===== src/rtl/fetch_sequencer_if.sv =====
// Handshake bundle between the fetch sequencer, instruction memory, redirect source and decode.
// The master modport is the sequencer's view. The slave modport is the environment's view.
interface fetch_sequencer_if;
  logic        imem_req_valid;
  logic        imem_req_ready;
  logic [31:0] imem_addr;
  logic        imem_resp_valid;
  logic [31:0] imem_resp_data;
  logic        redirect_valid;
  logic [31:0] redirect_target;
  logic        if_valid;
  logic        if_ready;
  logic [31:0] if_instr;
  logic [31:0] if_pc;
  logic [31:0] if_pcplus4;
  logic        misalign_trap;
  logic [31:0] misalign_addr;

  modport master (
    output imem_req_valid, imem_addr, if_valid, if_instr, if_pc, if_pcplus4,
           misalign_trap, misalign_addr,
    input  imem_req_ready, imem_resp_valid, imem_resp_data, redirect_valid,
           redirect_target, if_ready
  );

  modport slave (
    input  imem_req_valid, imem_addr, if_valid, if_instr, if_pc, if_pcplus4,
           misalign_trap, misalign_addr,
    output imem_req_ready, imem_resp_valid, imem_resp_data, redirect_valid,
           redirect_target, if_ready
  );
endinterface


===== src/rtl/fetch_sequencer.sv =====
// Program counter owner and single-outstanding instruction fetch sequencer.
// It holds each fetched word until decode takes it, and it handles redirects and misaligned-target traps.
module fetch_sequencer #(
  parameter logic [31:0] RESET_PC  = 32'h0000_0000,
  parameter logic [31:0] NOP_INSTR = 32'h0000_0013
) (
  input  logic              clk,
  input  logic              rst,
  fetch_sequencer_if.master bus
);

  typedef enum logic [2:0] {S_REQ, S_WAIT, S_HOLD, S_DROP, S_TRAP} state_t;

  state_t      state;
  logic [31:0] pc;
  logic        req_vld;
  logic        drop_to_trap;
  logic        if_vld_q;
  logic [31:0] instr_q;
  logic [31:0] if_pc_q;
  logic [31:0] if_pc4_q;
  logic        trap_q;
  logic [31:0] trap_addr_q;

  logic        accepted;
  logic        outstanding;
  logic        aligned;

  function automatic logic [31:0] pc_inc(input logic [31:0] a);
    return a + 32'd4;
  endfunction

  // A response is still owed after this edge if a request is accepted now,
  // or if an earlier request has not been answered in this cycle.
  always_comb begin
    accepted    = (state == S_REQ) && req_vld && bus.imem_req_ready;
    outstanding = accepted ||
                  (((state == S_WAIT) || (state == S_DROP)) && !bus.imem_resp_valid);
    aligned     = (bus.redirect_target[1:0] == 2'b00);
  end

  always_ff @(posedge clk) begin
    if (rst) begin
      state        <= S_REQ;
      pc           <= RESET_PC;
      req_vld      <= 1'b0;
      drop_to_trap <= 1'b0;
      if_vld_q     <= 1'b0;
      instr_q      <= NOP_INSTR;
      if_pc_q      <= RESET_PC;
      if_pc4_q     <= pc_inc(RESET_PC);
      trap_q       <= 1'b0;
      trap_addr_q  <= 32'h0;
    end else begin
      trap_q <= 1'b0;
      if (bus.redirect_valid) begin
        if_vld_q <= 1'b0;
        instr_q  <= NOP_INSTR;
        req_vld  <= 1'b0;
        if (aligned) begin
          pc           <= bus.redirect_target;
          drop_to_trap <= 1'b0;
          if (outstanding) begin
            state <= S_DROP;
          end else begin
            state   <= S_REQ;
            req_vld <= 1'b1;
          end
        end else begin
          trap_q      <= 1'b1;
          trap_addr_q <= bus.redirect_target;
          if (outstanding) begin
            state        <= S_DROP;
            drop_to_trap <= 1'b1;
          end else begin
            state <= S_TRAP;
          end
        end
      end else begin
        case (state)
          // req_vld is low only in the bubble cycle right after reset.
          S_REQ: begin
            if (!req_vld) begin
              req_vld <= 1'b1;
            end else if (bus.imem_req_ready) begin
              req_vld <= 1'b0;
              state   <= S_WAIT;
            end
          end
          S_WAIT: begin
            if (bus.imem_resp_valid) begin
              instr_q  <= bus.imem_resp_data;
              if_pc_q  <= pc;
              if_pc4_q <= pc_inc(pc);
              if_vld_q <= 1'b1;
              state    <= S_HOLD;
            end
          end
          S_HOLD: begin
            if (bus.if_ready) begin
              if_vld_q <= 1'b0;
              instr_q  <= NOP_INSTR;
              pc       <= pc_inc(pc);
              req_vld  <= 1'b1;
              state    <= S_REQ;
            end
          end
          S_DROP: begin
            if (bus.imem_resp_valid) begin
              if (drop_to_trap) begin
                drop_to_trap <= 1'b0;
                state        <= S_TRAP;
              end else begin
                req_vld <= 1'b1;
                state   <= S_REQ;
              end
            end
          end
          S_TRAP:  state <= S_TRAP;
          default: state <= S_REQ;
        endcase
      end
    end
  end

  assign bus.imem_req_valid = req_vld;
  assign bus.imem_addr      = pc;
  assign bus.if_valid       = if_vld_q;
  assign bus.if_instr       = instr_q;
  assign bus.if_pc          = if_pc_q;
  assign bus.if_pcplus4     = if_pc4_q;
  assign bus.misalign_trap  = trap_q;
  assign bus.misalign_addr  = trap_addr_q;

endmodule


===== src/flat_wrapper.sv =====
// flat-port wrapper written by rule: the top's interface ports become plain ports
module fetch_sequencer_flat 
#(
  parameter logic [31:0] RESET_PC  = 32'h0000_0000,
  parameter logic [31:0] NOP_INSTR = 32'h0000_0013
)
  (clk, rst, bus_imem_req_valid, bus_imem_addr, bus_if_valid, bus_if_instr, bus_if_pc, bus_if_pcplus4, bus_misalign_trap, bus_misalign_addr, bus_imem_req_ready, bus_imem_resp_valid, bus_imem_resp_data, bus_redirect_valid, bus_redirect_target, bus_if_ready);
  fetch_sequencer_if bus_i ();
  input  logic clk;
  input  logic rst;
  output wire logic [$bits(bus_i.imem_req_valid)-1:0] bus_imem_req_valid;
  output wire logic [$bits(bus_i.imem_addr)-1:0] bus_imem_addr;
  output wire logic [$bits(bus_i.if_valid)-1:0] bus_if_valid;
  output wire logic [$bits(bus_i.if_instr)-1:0] bus_if_instr;
  output wire logic [$bits(bus_i.if_pc)-1:0] bus_if_pc;
  output wire logic [$bits(bus_i.if_pcplus4)-1:0] bus_if_pcplus4;
  output wire logic [$bits(bus_i.misalign_trap)-1:0] bus_misalign_trap;
  output wire logic [$bits(bus_i.misalign_addr)-1:0] bus_misalign_addr;
  input wire logic [$bits(bus_i.imem_req_ready)-1:0] bus_imem_req_ready;
  input wire logic [$bits(bus_i.imem_resp_valid)-1:0] bus_imem_resp_valid;
  input wire logic [$bits(bus_i.imem_resp_data)-1:0] bus_imem_resp_data;
  input wire logic [$bits(bus_i.redirect_valid)-1:0] bus_redirect_valid;
  input wire logic [$bits(bus_i.redirect_target)-1:0] bus_redirect_target;
  input wire logic [$bits(bus_i.if_ready)-1:0] bus_if_ready;
  assign bus_imem_req_valid = bus_i.imem_req_valid;
  assign bus_imem_addr = bus_i.imem_addr;
  assign bus_if_valid = bus_i.if_valid;
  assign bus_if_instr = bus_i.if_instr;
  assign bus_if_pc = bus_i.if_pc;
  assign bus_if_pcplus4 = bus_i.if_pcplus4;
  assign bus_misalign_trap = bus_i.misalign_trap;
  assign bus_misalign_addr = bus_i.misalign_addr;
  assign bus_i.imem_req_ready = bus_imem_req_ready;
  assign bus_i.imem_resp_valid = bus_imem_resp_valid;
  assign bus_i.imem_resp_data = bus_imem_resp_data;
  assign bus_i.redirect_valid = bus_redirect_valid;
  assign bus_i.redirect_target = bus_redirect_target;
  assign bus_i.if_ready = bus_if_ready;
  fetch_sequencer #(.RESET_PC(RESET_PC), .NOP_INSTR(NOP_INSTR)) u_core (.clk(clk), .rst(rst), .bus(bus_i));
endmodule

===== config.mk =====
export PLATFORM = asap7
export DESIGN_NAME = fetch_sequencer_flat
export DESIGN_NICKNAME = d
export VERILOG_FILES = /design/src/rtl/fetch_sequencer_if.sv /design/src/rtl/fetch_sequencer.sv /design/src/flat_wrapper.sv
export SDC_FILE = /design/constraint.sdc
export NUM_CORES = 1
export LEC_CHECK = 0
export BUFFER_PORTS_ARGS = -buffer_cell BUFx4_ASAP7_75t_R
export CAP_MARGIN = 10
export CORE_MARGIN = 1
export CORE_UTILIZATION = 50
export CORNER = BC
export DETAILED_ROUTE_END_ITERATION = 12
export GPL_ROUTABILITY_DRIVEN = 0
export PLACE_DENSITY = 0.83
export SLEW_MARGIN = 10
export SYNTH_ARGS = -nofsm -noshare
export SYNTH_HDL_FRONTEND = slang
export SYNTH_SLANG_ARGS = --single-unit

===== constraint.sdc =====
# times in ps, capacitances in fF
create_clock -name clk -period 310 [get_ports clk]
set_clock_uncertainty 5 [all_clocks]
set_input_delay 15.5 -clock clk [delete_from_list [all_inputs] [get_ports clk]]
set_output_delay 15.5 -clock clk [all_outputs]
set_load 10 [all_outputs]

===== asap7_excerpts/config.mk =====
# From asap7/config.mk (excerpt)
# A value set with ?= is a default, which the design's own settings replace.
export DONT_USE_CELLS          = *x1p*_ASAP7* *xp*_ASAP7*
export DONT_USE_CELLS          += SDF* ICG*
export MIN_ROUTING_LAYER       ?= M2
export MIN_CLK_ROUTING_LAYER   ?= M4
export MAX_ROUTING_LAYER       ?= M7

===== asap7_excerpts/tech.lef =====
# From asap7/lef/asap7_tech_1x_201209.lef (excerpt)
LAYER M2
  TYPE ROUTING ;
  DIRECTION HORIZONTAL ;
  WIDTH 0.018 ;
  PITCH 0.045 0.036 ;
END M2
LAYER M3
  TYPE ROUTING ;
  DIRECTION VERTICAL ;
  PITCH 0.036 ;
  WIDTH 0.018 ;
END M3
LAYER M4
  TYPE ROUTING ;
  DIRECTION HORIZONTAL ;
  PITCH 0.048 ;
  WIDTH 0.024 ;
END M4
LAYER M5
  TYPE ROUTING ;
  DIRECTION VERTICAL ;
  PITCH 0.048 ;
  WIDTH 0.024 ;
END M5
LAYER M6
  TYPE ROUTING ;
  DIRECTION HORIZONTAL ;
  PITCH 0.064 ;
  WIDTH 0.032 ;
END M6
LAYER M7
  TYPE ROUTING ;
  DIRECTION VERTICAL ;
  PITCH 0.064 ;
  WIDTH 0.032 ;
  TYPE ROUTING ;
  DIRECTION VERTICAL ;
END M7
# From asap7/lef/asap7sc7p5t_28_R_1x_220121a.lef (excerpt)
SITE asap7sc7p5t
  CLASS CORE ;
  SIZE 0.054 BY 0.270 ;
END asap7sc7p5t

===== asap7_excerpts/setRC.tcl =====
# From asap7/setRC.tcl (excerpt)
# Resistance in kohm and capacitance in fF, per um of wire. Final timing uses extracted values instead.
set_layer_rc -layer M2 -resistance 4.62311E-02 -capacitance 1.84542E-01
set_layer_rc -layer M3 -resistance 3.63251E-02 -capacitance 1.53955E-01
set_layer_rc -layer M4 -resistance 2.03083E-02 -capacitance 1.89434E-01
set_layer_rc -layer M5 -resistance 1.93005E-02 -capacitance 1.71593E-01
set_layer_rc -layer M6 -resistance 1.18619E-02 -capacitance 1.76146E-01
set_layer_rc -layer M7 -resistance 1.25311E-02 -capacitance 1.47030E-01
set_wire_rc -signal -resistance 3.23151E-02 -capacitance 1.73323E-01
set_wire_rc -clock -resistance 5.13971E-02 -capacitance 1.44549E-01

===== asap7_excerpts/cells.lib =====
/* An excerpt, not the whole library; the values are those that the flow read. Cells: for some kinds
   of gate, the type with the most instances after synthesis of run 1. Some cells of the worst setup
   path after layout of run 1 are included. Some of that path's arcs have their delay table, with
   only the index points near the path's slews and loads. Of an arc's conditions, only those that
   set its delay on the path are kept. Units and nominal conditions, the same in each file, are
   given once. Everything else is left out. */
/* asap7/lib/NLDM/asap7sc7p5t_INVBUF_RVT_FF_nldm_220122.lib.gz */
library (asap7sc7p5t_INVBUF_RVT_FF_nldm_211120) {
  delay_model : table_lookup;
  capacitive_load_unit (1,ff);
  leakage_power_unit : "1pW";
  time_unit : "1ps";
  voltage_unit : "1V";
  nom_temperature : 0;
  nom_voltage : 0.77;
  operating_conditions (PVT_0P77V_0C) {
    process : 1;
    temperature : 0;
    voltage : 0.77;
  }
  cell (BUFx2_ASAP7_75t_R) {
    area : 0.0729;
    leakage_power () {
      value : 86.9786;
    }
    pin (Y) {
      direction : output;
      function : "A";
    }
    pin (A) {
      direction : input;
      capacitance : 0.577042;
      rise_capacitance : 0.577042;
      fall_capacitance : 0.576706;
    }
  }
  cell (INVx1_ASAP7_75t_R) {
    area : 0.04374;
    leakage_power () {
      value : 32.6162;
    }
    pin (Y) {
      direction : output;
      function : "!A";
    }
    pin (A) {
      direction : input;
      capacitance : 0.683716;
      rise_capacitance : 0.683678;
      fall_capacitance : 0.683716;
    }
  }
}
/* asap7/lib/NLDM/asap7sc7p5t_OA_RVT_FF_nldm_211120.lib.gz */
library (asap7sc7p5t_OA_RVT_FF_nldm_211120) {
  lu_table_template (delay_template_7x7_x1) {
    variable_1 : input_net_transition;
    variable_2 : total_output_net_capacitance;
  }
  cell (OA211x2_ASAP7_75t_R) {
    area : 0.11664;
    leakage_power () {
      value : 109.87;
    }
    pin (Y) {
      direction : output;
      function : "(A1 * B * C) + (A2 * B * C)";
      timing () {
        related_pin : "B";
        timing_sense : positive_unate;
        timing_type : combinational;
        when : "(A1 * A2 * C)";
        cell_fall (delay_template_7x7_x1) {
          index_1 ("5, 10, 20, 40, 80, 160");
          index_2 ("1.44, 2.88");
          values ( \
            "25.5709, 28.4498", \
            "27.1545, 30.0301", \
            "30.2822, 33.1619", \
            "37.2423, 40.0897", \
            "48.6831, 51.7503", \
            "65.2794, 68.6959" \
          );
        }
      }
    }
    pin (A1) {
      direction : input;
      capacitance : 0.541166;
      rise_capacitance : 0.536639;
      fall_capacitance : 0.541166;
    }
    pin (A2) {
      direction : input;
      capacitance : 0.570419;
      rise_capacitance : 0.570067;
      fall_capacitance : 0.570419;
    }
    pin (B) {
      direction : input;
      capacitance : 0.437017;
      rise_capacitance : 0.437017;
      fall_capacitance : 0.430291;
    }
    pin (C) {
      direction : input;
      capacitance : 0.447261;
      rise_capacitance : 0.447261;
      fall_capacitance : 0.439142;
    }
  }
}
/* asap7/lib/NLDM/asap7sc7p5t_SIMPLE_RVT_FF_nldm_211120.lib.gz */
library (asap7sc7p5t_SIMPLE_RVT_FF_nldm_250407) {
  lu_table_template (delay_template_7x7) {
    variable_1 : input_net_transition;
    variable_2 : total_output_net_capacitance;
  }
  cell (OR3x1_ASAP7_75t_R) {
    area : 0.08748;
    pin (Y) {
      direction : output;
      function : "(A) + (B) + (C)";
      timing () {
        related_pin : "B";
        timing_sense : positive_unate;
        timing_type : combinational;
        cell_fall (delay_template_7x7) {
          index_1 ("5, 10, 20");
          index_2 ("0.72, 1.44");
          values ( \
            "19.2169, 21.7814", \
            "20.2748, 22.8326", \
            "22.4748, 25.0305" \
          );
        }
      }
    }
    pin (A) {
      direction : input;
      capacitance : 0.653695;
      rise_capacitance : 0.653695;
      fall_capacitance : 0.652467;
    }
    pin (B) {
      direction : input;
      capacitance : 0.613187;
      rise_capacitance : 0.60146;
      fall_capacitance : 0.613187;
    }
    pin (C) {
      direction : input;
      capacitance : 0.646268;
      rise_capacitance : 0.633163;
      fall_capacitance : 0.646268;
    }
  }
  cell (OR5x1_ASAP7_75t_R) {
    area : 0.11664;
    pin (Y) {
      direction : output;
      function : "(A) + (B) + (C) + (D) + (E)";
      timing () {
        related_pin : "A";
        timing_sense : positive_unate;
        timing_type : combinational;
        cell_fall (delay_template_7x7) {
          index_1 ("40, 80");
          index_2 ("2.88, 5.76");
          values ( \
            "41.723, 50.2192", \
            "49.1674, 57.8134" \
          );
        }
      }
      timing () {
        related_pin : "D";
        timing_sense : positive_unate;
        timing_type : combinational;
        cell_fall (delay_template_7x7) {
          index_1 ("10, 20, 40");
          index_2 ("5.76, 11.52, 23.04, 46.08");
          values ( \
            "48.7728, 63.4906, 90.7866, 144.206", \
            "50.4247, 65.15, 92.4509, 145.871", \
            "53.2798, 68.0244, 95.3381, 148.739" \
          );
        }
      }
    }
    pin (A) {
      direction : input;
      capacitance : 0.56734;
      rise_capacitance : 0.56734;
      fall_capacitance : 0.565436;
    }
    pin (B) {
      direction : input;
      capacitance : 0.522478;
      rise_capacitance : 0.511084;
      fall_capacitance : 0.522478;
    }
    pin (C) {
      direction : input;
      capacitance : 0.520474;
      rise_capacitance : 0.508527;
      fall_capacitance : 0.520474;
    }
    pin (D) {
      direction : input;
      capacitance : 0.52088;
      rise_capacitance : 0.508005;
      fall_capacitance : 0.52088;
    }
    pin (E) {
      direction : input;
      capacitance : 0.561649;
      rise_capacitance : 0.547954;
      fall_capacitance : 0.561649;
    }
  }
}
/* asap7/lib/NLDM/asap7sc7p5t_SEQ_RVT_FF_nldm_220123.lib */
library (asap7sc7p5t_SEQ_RVT_FF_nldm_220123) {
  lu_table_template (delay_template_7x7) {
    variable_1 : input_net_transition;
    variable_2 : total_output_net_capacitance;
  }
  cell (DFFHQNx1_ASAP7_75t_R) {
    area : 0.2916;
    leakage_power () {
      value : 150.698;
    }
    pin (QN) {
      direction : output;
      function : "IQN";
      timing () {
        related_pin : "CLK";
        timing_sense : non_unate;
        timing_type : rising_edge;
        cell_fall (delay_template_7x7) {
          index_1 ("5, 10, 20");
          index_2 ("2.88, 5.76, 11.52");
          values ( \
            "41.5655, 50.4255, 65.2031", \
            "43.095, 51.954, 66.7169", \
            "45.8049, 54.6668, 69.46" \
          );
        }
      }
    }
    pin (CLK) {
      direction : input;
      capacitance : 0.52201;
      rise_capacitance : 0.517449;
      fall_capacitance : 0.52201;
    }
    pin (D) {
      direction : input;
      capacitance : 0.62135;
      rise_capacitance : 0.62135;
      fall_capacitance : 0.619256;
    }
    ff (IQN,IQNN) {
      clocked_on : "CLK";
      next_state : "!D";
    }
  }
}

; ---- Use of the excerpt's cells after synthesis of run 1
[synth_cells_by_type]
columns = cell, count, total_area_um2
row1 = INVx1, 172, 7.523
row2 = DFFHQNx1, 165, 48.114
row3 = OA211x2, 74, 8.631
row4 = BUFx2, 70, 5.103
row5 = OR3x1, 16, 1.400
row6 = OR5x1, 7, 0.816
row7 = types not in the excerpt (26), 380, 41.845
row8 = all cells, 884, 113.432

; ---- Worst setup path after layout of run 1, arc by arc
; Extracted parasitics: loads include the wires, and delays are computed at the effective capacitance, not at the whole load.
[layout_launch]
path_kind = register -> register
launch_clock_arrival_ps = 60.7
[layout_arcs]
columns = cell, arc, edges, input_wire_delay_ps, in_slew_ps, load_cap_fF, cell_delay_ps, out_arrival_ps
row1 = DFFHQNx1, CLK -> QN, rise -> fall, 0.0, 13.1, 5.96, 53.2, 113.8
row2 = OR5x1, A -> Y, fall -> fall, 0.3, 40.2, 4.20, 45.3, 159.4
row3 = OR5x1, D -> Y, fall -> fall, 0.8, 31.1, 14.88, 73.6, 233.8
row4 = OA211x2, B -> Y, fall -> fall, 0.6, 85.5, 0.97, 48.8, 283.2
row5 = OR3x1, B -> Y, fall -> fall, 0.1, 11.9, 0.53, 20.0, 303.3
row6 = OA211x2, B -> Y, fall -> fall, 0.0, 7.7, 0.68, 24.9, 328.3
[layout_capture]
t_arrival_ps = 328.3
t_required_ps = 366.8
setup_slack_ps = 38.5

==> impl_results.md, run 1 <==
* Outcome: finished clean
* DR vias/cell at 7.04
* Setup violators final at 0
* Die Span Y at 17.1 um
* Port bufs at 232
* Clock Tree Root: BUFx4
* DRT Wirelength at 3030 um
* Largest net degree at the start of global routing at 91
* Net Switching at 0.619 mW
* Post-Syn Area at 113 um^2
* Ratio of cells with drive above 1 in the final layout at 48.8%
* Final hold vios at 0
* Sequential share of power at 39.4%
* Placed cells at 1,172
* Pint at 1.59 mW
* Post-synthesis sequential area ratio at 42.4%
* Peak supply drop at 0.00460 V
* Setup TNS at 0 ps
* Startpoint types: flip-flop
* Power density cells at 13,900 mW/mm^2
* Starting density of the core at 50.9%
* Most frequent cells after synthesis: 172 x INVx1, 165 x DFFHQNx1, 74 x OA211x2
* CP cell instances: OR5x1 -> OR5x1 -> OA211x2 -> OR3x1 -> OA211x2
* Syn Area/Cell at 0.128 um^2
* Worst slew pin tran at 131 ps
* Most common cell in the netlist: INVx1
* Tcrit/Tclk final at 87.6%
* Chip width at 17.1 um
* Yosys top cell area share at 42.4%
* Skew-Pair Late Insertion Delay at 66 ps
* RSZ-0062 raised after global routing: no
* Largest cells by area after synthesis: DFFHQNx1 42%, OA211x2 7.6%, INVx1 6.6%
* Max Fclk at 3680 MHz
* Synth warn at 1
* DR iter-0 viols at 205
* Crit. End Element: flip-flop
* # nets final at 1,346
* Logic pwr share at 18.8%
* Ant diodes at 0
* Max-slew violations at 0
* Setup bufs post-CTS at 0
* Vias at 9,848
* Clk sinks at 165
* Synthesized Nets at 954
* Synth Flop Type: DFFHQNx1
* Cell taking the most area after synthesis: DFFHQNx1
* Synthesized netlist cell count at 884
* Worst Hold Class: primary input to flip-flop
* WL/cell at 2.17 um
* Max H-tree Level at 4
* CTS buffer count at 17
* Cell variety after synth at 32
* Die area at 291 um^2
* Yosys reg bits at 165
* MaxCap Viol Count at 0
* Buf/Inv on CP at 0
* GR Overflow Total at 0
* CTS tree: done
* Critical Path RT at 367 ps
* TritonRoute pass-1 iters at 4
* Clk buf depth at 2
* Total GRT Usage at 12.5%
* Kind of critical path: flip-flop to flip-flop
* IO Pins at 233
* First-pass GRT wire length at 4620 um
* Core ar. at 223 um^2
* Final std cells w/o fill at 1,399
* Routed Antenna Nets at 0
* CP max stage cell: OR5x1
* Clock network power share at 41.8%
* Post-DP HPWL at 1970 um
* Synthesis-to-layout area growth at 39.7%
* Synth async-reset ratio at 0%
* Std-Cell Rows at 55
* WP data arrival at 328 ps
* Crit path max fanout at 14
* Tmin final at 271 ps
* Number of global-route vias before repair at 9,073
* Drc violations at 0
* Kind of cell adding the most delay to the critical path: simple AND/OR/NAND/NOR gates
* Slew HR at 59.0%
* Clock-pin slew on the worst setup and hold paths at 13 ps
* Worst stage delay on the critical path at 74 ps
* Static Leakage at 100 nW
* Sw Ratio at 28.0%
==> timing repair <==
item | 4_1_cts | 5_1_grt
setup endpoints to repair | 0 | 0
hold endpoints to repair | 96 | 13
hold buffers | 182 | 13
gates resized for setup | 0 | 0
==> path summary, 6_finish.rpt <==
check / startpoint / endpoint / slack (ps) / cells after the start
max: u_core.bus.imem_addr[2]$_SDFFE_PP0P_ / u_core.bus.imem_addr[13]$_SDFFE_PP0P_ / 39 / 5
min: rst / u_core.bus.if_pcplus4[15]$_SDFFE_PP0P_ / 0.9 / 4
max reg2reg: u_core.bus.imem_addr[2]$_SDFFE_PP0P_ / u_core.bus.imem_addr[13]$_SDFFE_PP0P_ / 39 / 5
min reg2reg: u_core.bus.if_pcplus4[20]$_SDFFE_PP0P_ / u_core.bus.if_pcplus4[20]$_SDFFE_PP0P_ / 31 / 1
==> worst reg2reg max path: stages (launching register included) <==
cell and delay (ps):
DFFHQNx1 53, OR5x1 46, OR5x1 74, OA211x2 49, OR3x1 20, OA211x2 25
==> layer usage <==
| metal | vias to the layer above | routed length, um | GRT usage, % | part of all wire, % |
|---|---|---|---|---|
| M2 | 5213 | 1110 | 28.7 | 37 |
| M1 | 3770 | - | - | - |
| M7 | - | 0 | 0 | 0 |
| M4 | 134 | 368 | 4.48 | 12 |
| M3 | 729 | 1440 | 24.5 | 47 |
| M5 | 2 | 117 | 3.26 | 3.9 |
| M6 | 0 | 0 | 0 | 0 |
==> registers in the layout, summed over array words and instances, names as in the netlist <==
name and cells:
u_core.state 3, u_core.bus.misalign_addr 32, u_core.bus.if_valid 1, u_core.bus.if_pc 30
u_core.bus.if_instr 32, u_core.bus.imem_addr 32, u_core.bus.if_pcplus4 32, u_core.drop_to_trap 1
u_core.bus.imem_req_valid 1, u_core.bus.misalign_trap 1
==> power by group through the flow <==
stage               Sequential [mW]  Clock (mW)  Combinational, mW
floorplan                     0.887           0              0.263
global placement              0.896           0              0.353
detailed placement            0.896           0              0.354
CTS                           0.871       0.927              0.407
global route                  0.872       0.951              0.428
finish                        0.871       0.924              0.415
==> placed cells by master, fill, tap and decap left out, types with 3 or more instances in the layout <==
cell type,Yosys,routed
AND2x2,49,49
AND3x1,11,11
AND4x1,4,4
AO21x1,57,57
AO221x1,7,7
AO22x1,34,34
AO32x1,3,3
AOI21x1,29,29
AOI221x1,19,19
BUFx10,0,16
BUFx2,70,195
BUFx24,0,5
BUFx3,1,15
BUFx4,0,233
BUFx6f,2,4
CKINVDCx5p33,0,3
DFFHQNx1,165,165
INVx1,172,171
INVx5,0,3
NAND2x1,56,55
NAND3x1,5,5
NOR2x1,16,16
NOR3x1,4,4
OA211x2,74,74
OA21x2,10,10
OAI21x1,15,15
OAI22x1,20,20
OR2x2,11,11
OR3x1,16,16
OR4x1,19,19
OR5x1,7,7
==> cell type report <==
cell class                 instances  area (um^2)
fill                            1007         64.5
multi-input combinational        474         52.4
sequential                       165         48.1
timing repair buffer             446         39.8
inverter                         172         7.54
clock buffer                      23         5.79
tap                              110         3.21
clock inverter                     9         1.60
==> metrics by stage <==
step	util, %	hold WS, ps	area (um^2)	power [mW]	worst slack (ps)
2_1_floorplan	-	15.7	113	1.15	72.5
3_3_place_gp	61.4	30.4	137	1.25	38.0
3_5_place_dp	61.4	30.6	137	1.25	35.5
4_1_cts	70.6	0.107	157	2.20	40.7
5_1_grt	71.1	-0.704	158	2.25	35.5
6_report	71.1	0.902	158	2.21	38.5
==> logic make-up (layout without fill, tap and decap cells) <==
family / count (synthesis) / after routing / synth area share (%)
compound gates: 272 / 272 / 29.3
buf+inv: 245 / 650 / 11.5
simple gates: 199 / 199 / 16.4
flops: 165 / 165 / 42.4
xor+xnor: 3 / 3 / 0.424
Note: power is estimated with default switching activity, not from simulation.
==> inputs of run 2 (changes only) <==
Settings changed: ABC_AREA set to 1, PLACE_DENSITY 0.83 to 0.82.
==> run 2 against run 1 <==
Compared with the run above: the flow now finishes with violations (hold timing); register-to-register slack better by 13 ps; synthesized cell count rose by 14%; first-iteration DRC count down 13%; largest power group is now sequential cells.
==> impl_results.md, run 2 <==
* Routed Antenna Nets at 0 (unchanged)
* WP data arrival at 304 ps (-24 ps)
* Most frequent cells in the layout: 233 x BUFx4, 178 x INVx1, 173 x BUFx2
* Global route hottest layer: M2
* Largest net degree at the start of global routing at 91 (unchanged)
* Setup TNS at 0 ps (unchanged)
* Core ar. at 239 um^2 (+7.4%)
* DR iter-0 viols at 178 (-13%)
* First-pass GRT wire length at 4570 um (-1.1%)
* Static Leakage at 109 nW (+8.4%)
* Post-synthesis sequential area ratio at 39.6% (-2.8 points)
* M4 Use GR at 3.72% (-0.76 points)
* Failing checks: hold timing
* Startpoint types: flip-flop
* Outcome: complete, but fails checks
* Drc violations at 0 (unchanged)
* Port bufs at 232 (unchanged)
* Most frequent cells after synthesis: 179 x INVx1, 165 x DFFHQNx1, 96 x OA21x2
* Hold WS at -0.352 ps (-1.25 ps)
* RSZ-0062 raised after global routing: no
* Worst Hold Class: primary input to flip-flop
* Yosys reg bits at 165 (unchanged)
* Clk sinks at 165 (unchanged)
* MaxCap Viol Count at 0 (unchanged)
* Setup bufs post-CTS at 0 (unchanged)
* Ratio of cells with drive above 1 in the final layout at 47.8% (-1.0 points)
* Std-Cell Rows at 57 (+3.6%)
* WL/cell at 1.97 um (-8.8%)
* Post-DP HPWL at 2030 um (+3.0%)
* TritonRoute pass-1 iters at 4 (unchanged)
* Total GRT Usage at 11.5% (-0.95 points)
* Tmin final at 258 ps (-13.5 ps)
* Simple-gate share of the synthesized area at 23.3% (+6.9 points)
* Layout Utilization at 68.9% (-2.1 points)
* Pwr Total at 2.09 mW (-5.3%)
* Power density cells at 12,700 mW/mm^2 (-9.1%)
* Most common cell in the netlist: INVx1
* Synth Flop Type: DFFHQNx1
* M2 global-route usage at 27.9% (-0.78 points)
* Most common cell after layout, fill and taps aside: BUFx4
* Final std cells w/o fill at 1,514 (+8.2%)
* DR vias/cell at 6.51 (-7.5%)
* Cell variety after synth at 26 (-19%)
* Number of global-route vias before repair at 9,114 (+0.45%)
* DP Worst Slack at 66.7 ps (+31.3 ps)
* Crit path max fanout at 33 (+19)
* Final worst-path setup slack at 52.0 ps (+13.5 ps)
* Post-Syn Area at 121 um^2 (+7.1%)
* Clock-pin slew on the worst setup and hold paths at 17 ps (+4 ps)
* Largest cells by area after synthesis: DFFHQNx1 40%, OA21x2 8.1%, INVx1 6.4%
* Peak supply drop at 0.00517 V (+12%)
* Setup violators final at 0 (unchanged)
* Cell taking the most area after synthesis: DFFHQNx1
* Routed M3 length at 1390 um (-2.9%)
* M3 global-route usage at 21.9% (-2.6 points)
* Kind of critical path: flip-flop to flip-flop
* Ant diodes at 0 (unchanged)
* Clk buf depth at 2 (unchanged)
* Die area at 309 um^2 (+6.2%)
* Synth async-reset ratio at 0% (unchanged)
* Skew-Pair Late Insertion Delay at 68 ps (+2 ps)
* Starting density of the core at 50.8% (-0.13 points)
* Cts repair resizes at 0 (unchanged)
* Max H-tree Level at 4 (unchanged)
* Synthesized Nets at 1,078 (+13%)
* Max Fclk at 3880 MHz (+5.2%)
* Vias at 9,860 (+0.12%)
* Synth warn at 1 (unchanged)
* Die Span Y at 17.6 um (+3.1%)
* Wl on M2 at 1140 um (+3.2%)
* Worst slew pin tran at 153 ps (+21.4 ps)
* Crit. End Element: flip-flop
* CTS buffer count at 17 (unchanged)
* Syn Area/Cell at 0.121 um^2 (-6.1%)
* Yosys top cell area share at 39.6% (-2.8 points)
* Slew HR at 52.3% (-6.7 points)
* DRT Wirelength at 2990 um (-1.3%)
* Placed cells at 1,309 (+12%)
* Final instance area at 165 um^2 (+4.1%)
* Synthesis-to-layout area growth at 35.8%
* Xor and xnor area share after synthesis at 1.58% (+1.2 points)
* Chip width at 17.6 um (+3.1%)
* M4 wire length at 352 um (-4.3%)
* Max-slew violations at 0 (unchanged)
* GR Overflow Total at 0 (unchanged)
* Tcrit/Tclk final at 83.2% (-4.3 points)
* Clock Tree Root: BUFx4
* Largest family of logic cells by synthesized area: compound AO/OA/AOI/OAI gates
* Critical Path RT at 356 ps (-11 ps)
* Fraction of the mapped netlist area in adder cells at 0% (unchanged)
* Post-synthesis compound-gate area fraction at 25.0% (-4.3 points)
* Synthesized netlist cell count at 1,008 (+14%)
* IO Pins at 233 (unchanged)
* Placed cell area at 146 um^2 (+6.4%)
* Final hold vios at 1 (+1)
* CTS tree: done
* # nets final at 1,457 (+8.2%)
run 2: changes by cell type after synthesis, moves of 15 or more:
cell / change
NOR2x1: +73
NAND2x1: +16
AOI221x1: -19
OR4x1: -15
AOI21x1: +31
AND2x2: +37
OAI22x1: -20
OA21x2: +86
OA211x2: -73
AO21x1: +18
NAND3x1: +16
OR3x1: -15
BUFx2: -23
run 2: final timing paths:
| check | slack (ps) | depth (start not counted) | end | startpoint |
|---|---|---|---|---|
| max | 52 | 8 | u_core.bus.if_instr[1]$_SDFFE_PP1P_ | u_core.state[2]$_SDFFE_PP0P_ |
| max reg2reg | 52 | 8 | u_core.bus.if_instr[1]$_SDFFE_PP1P_ | u_core.state[2]$_SDFFE_PP0P_ |
| min | -0.4 | 6 | u_core.bus.imem_addr[17]$_SDFFE_PP0P_ | bus_redirect_target[17] |
| min reg2reg | 39 | 2 | u_core.bus.imem_addr[0]$_SDFFE_PP0P_ | u_core.bus.imem_addr[0]$_SDFFE_PP0P_ |
run 2: area by class of cell:
cell class | count | area [um^2]
Sequential cell | 165 | 48.1
Tap cell | 114 | 3.32
Clock inverter | 15 | 3.48
Inverter | 187 | 8.33
Multi-Input combinational cell | 598 | 60.6
Timing Repair Buffer | 418 | 37.7
Clock buffer | 17 | 3.37
Fill cell | 1147 | 74.4
run 2: report_power, final:
part	total (mW)	internal, mW	switching [mW]	leakage, nW
combinational	0.446	0.195	0.250	77.0
clock	0.771	0.361	0.409	5.04
sequential	0.875	0.841	0.0342	26.9
total	2.09	1.40	0.694	109
run 2: kinds of logic (layout without fill, tap and decap cells):
logic type                Yosys count  after routing
AOI/OAI and AO/OA                 287            287
and+or+nand+nor                   299            299
DFF                               165            165
xor gates and xnor gates           12             12
buffers and inverters             245            637
run 2: per-layer routing:
metal | vias to the layer above | share of wire, %
M3 | 708 | 47
M7 | - | 0
M4 | 140 | 12
M1 | 3914 | -
M6 | 0 | 0
M2 | 5098 | 38
M5 | 0 | 3.4
run 2: repair_timing:
item | CTS | global route
hold endpoints to repair | 101 | 15
hold buffers | 159 | 14
endpoints found under the setup margin | 0 | 0
run 2: worst max-delay path, cell delays in order, from the launching register on:
cell      delay [ps]
DFFHQNx1          54
INVx1             12
NOR2x1            18
NAND2x2           14
NOR2x1            13
NOR2x1            52
AO22x1            42
BUFx2             15
NAND2x1            7
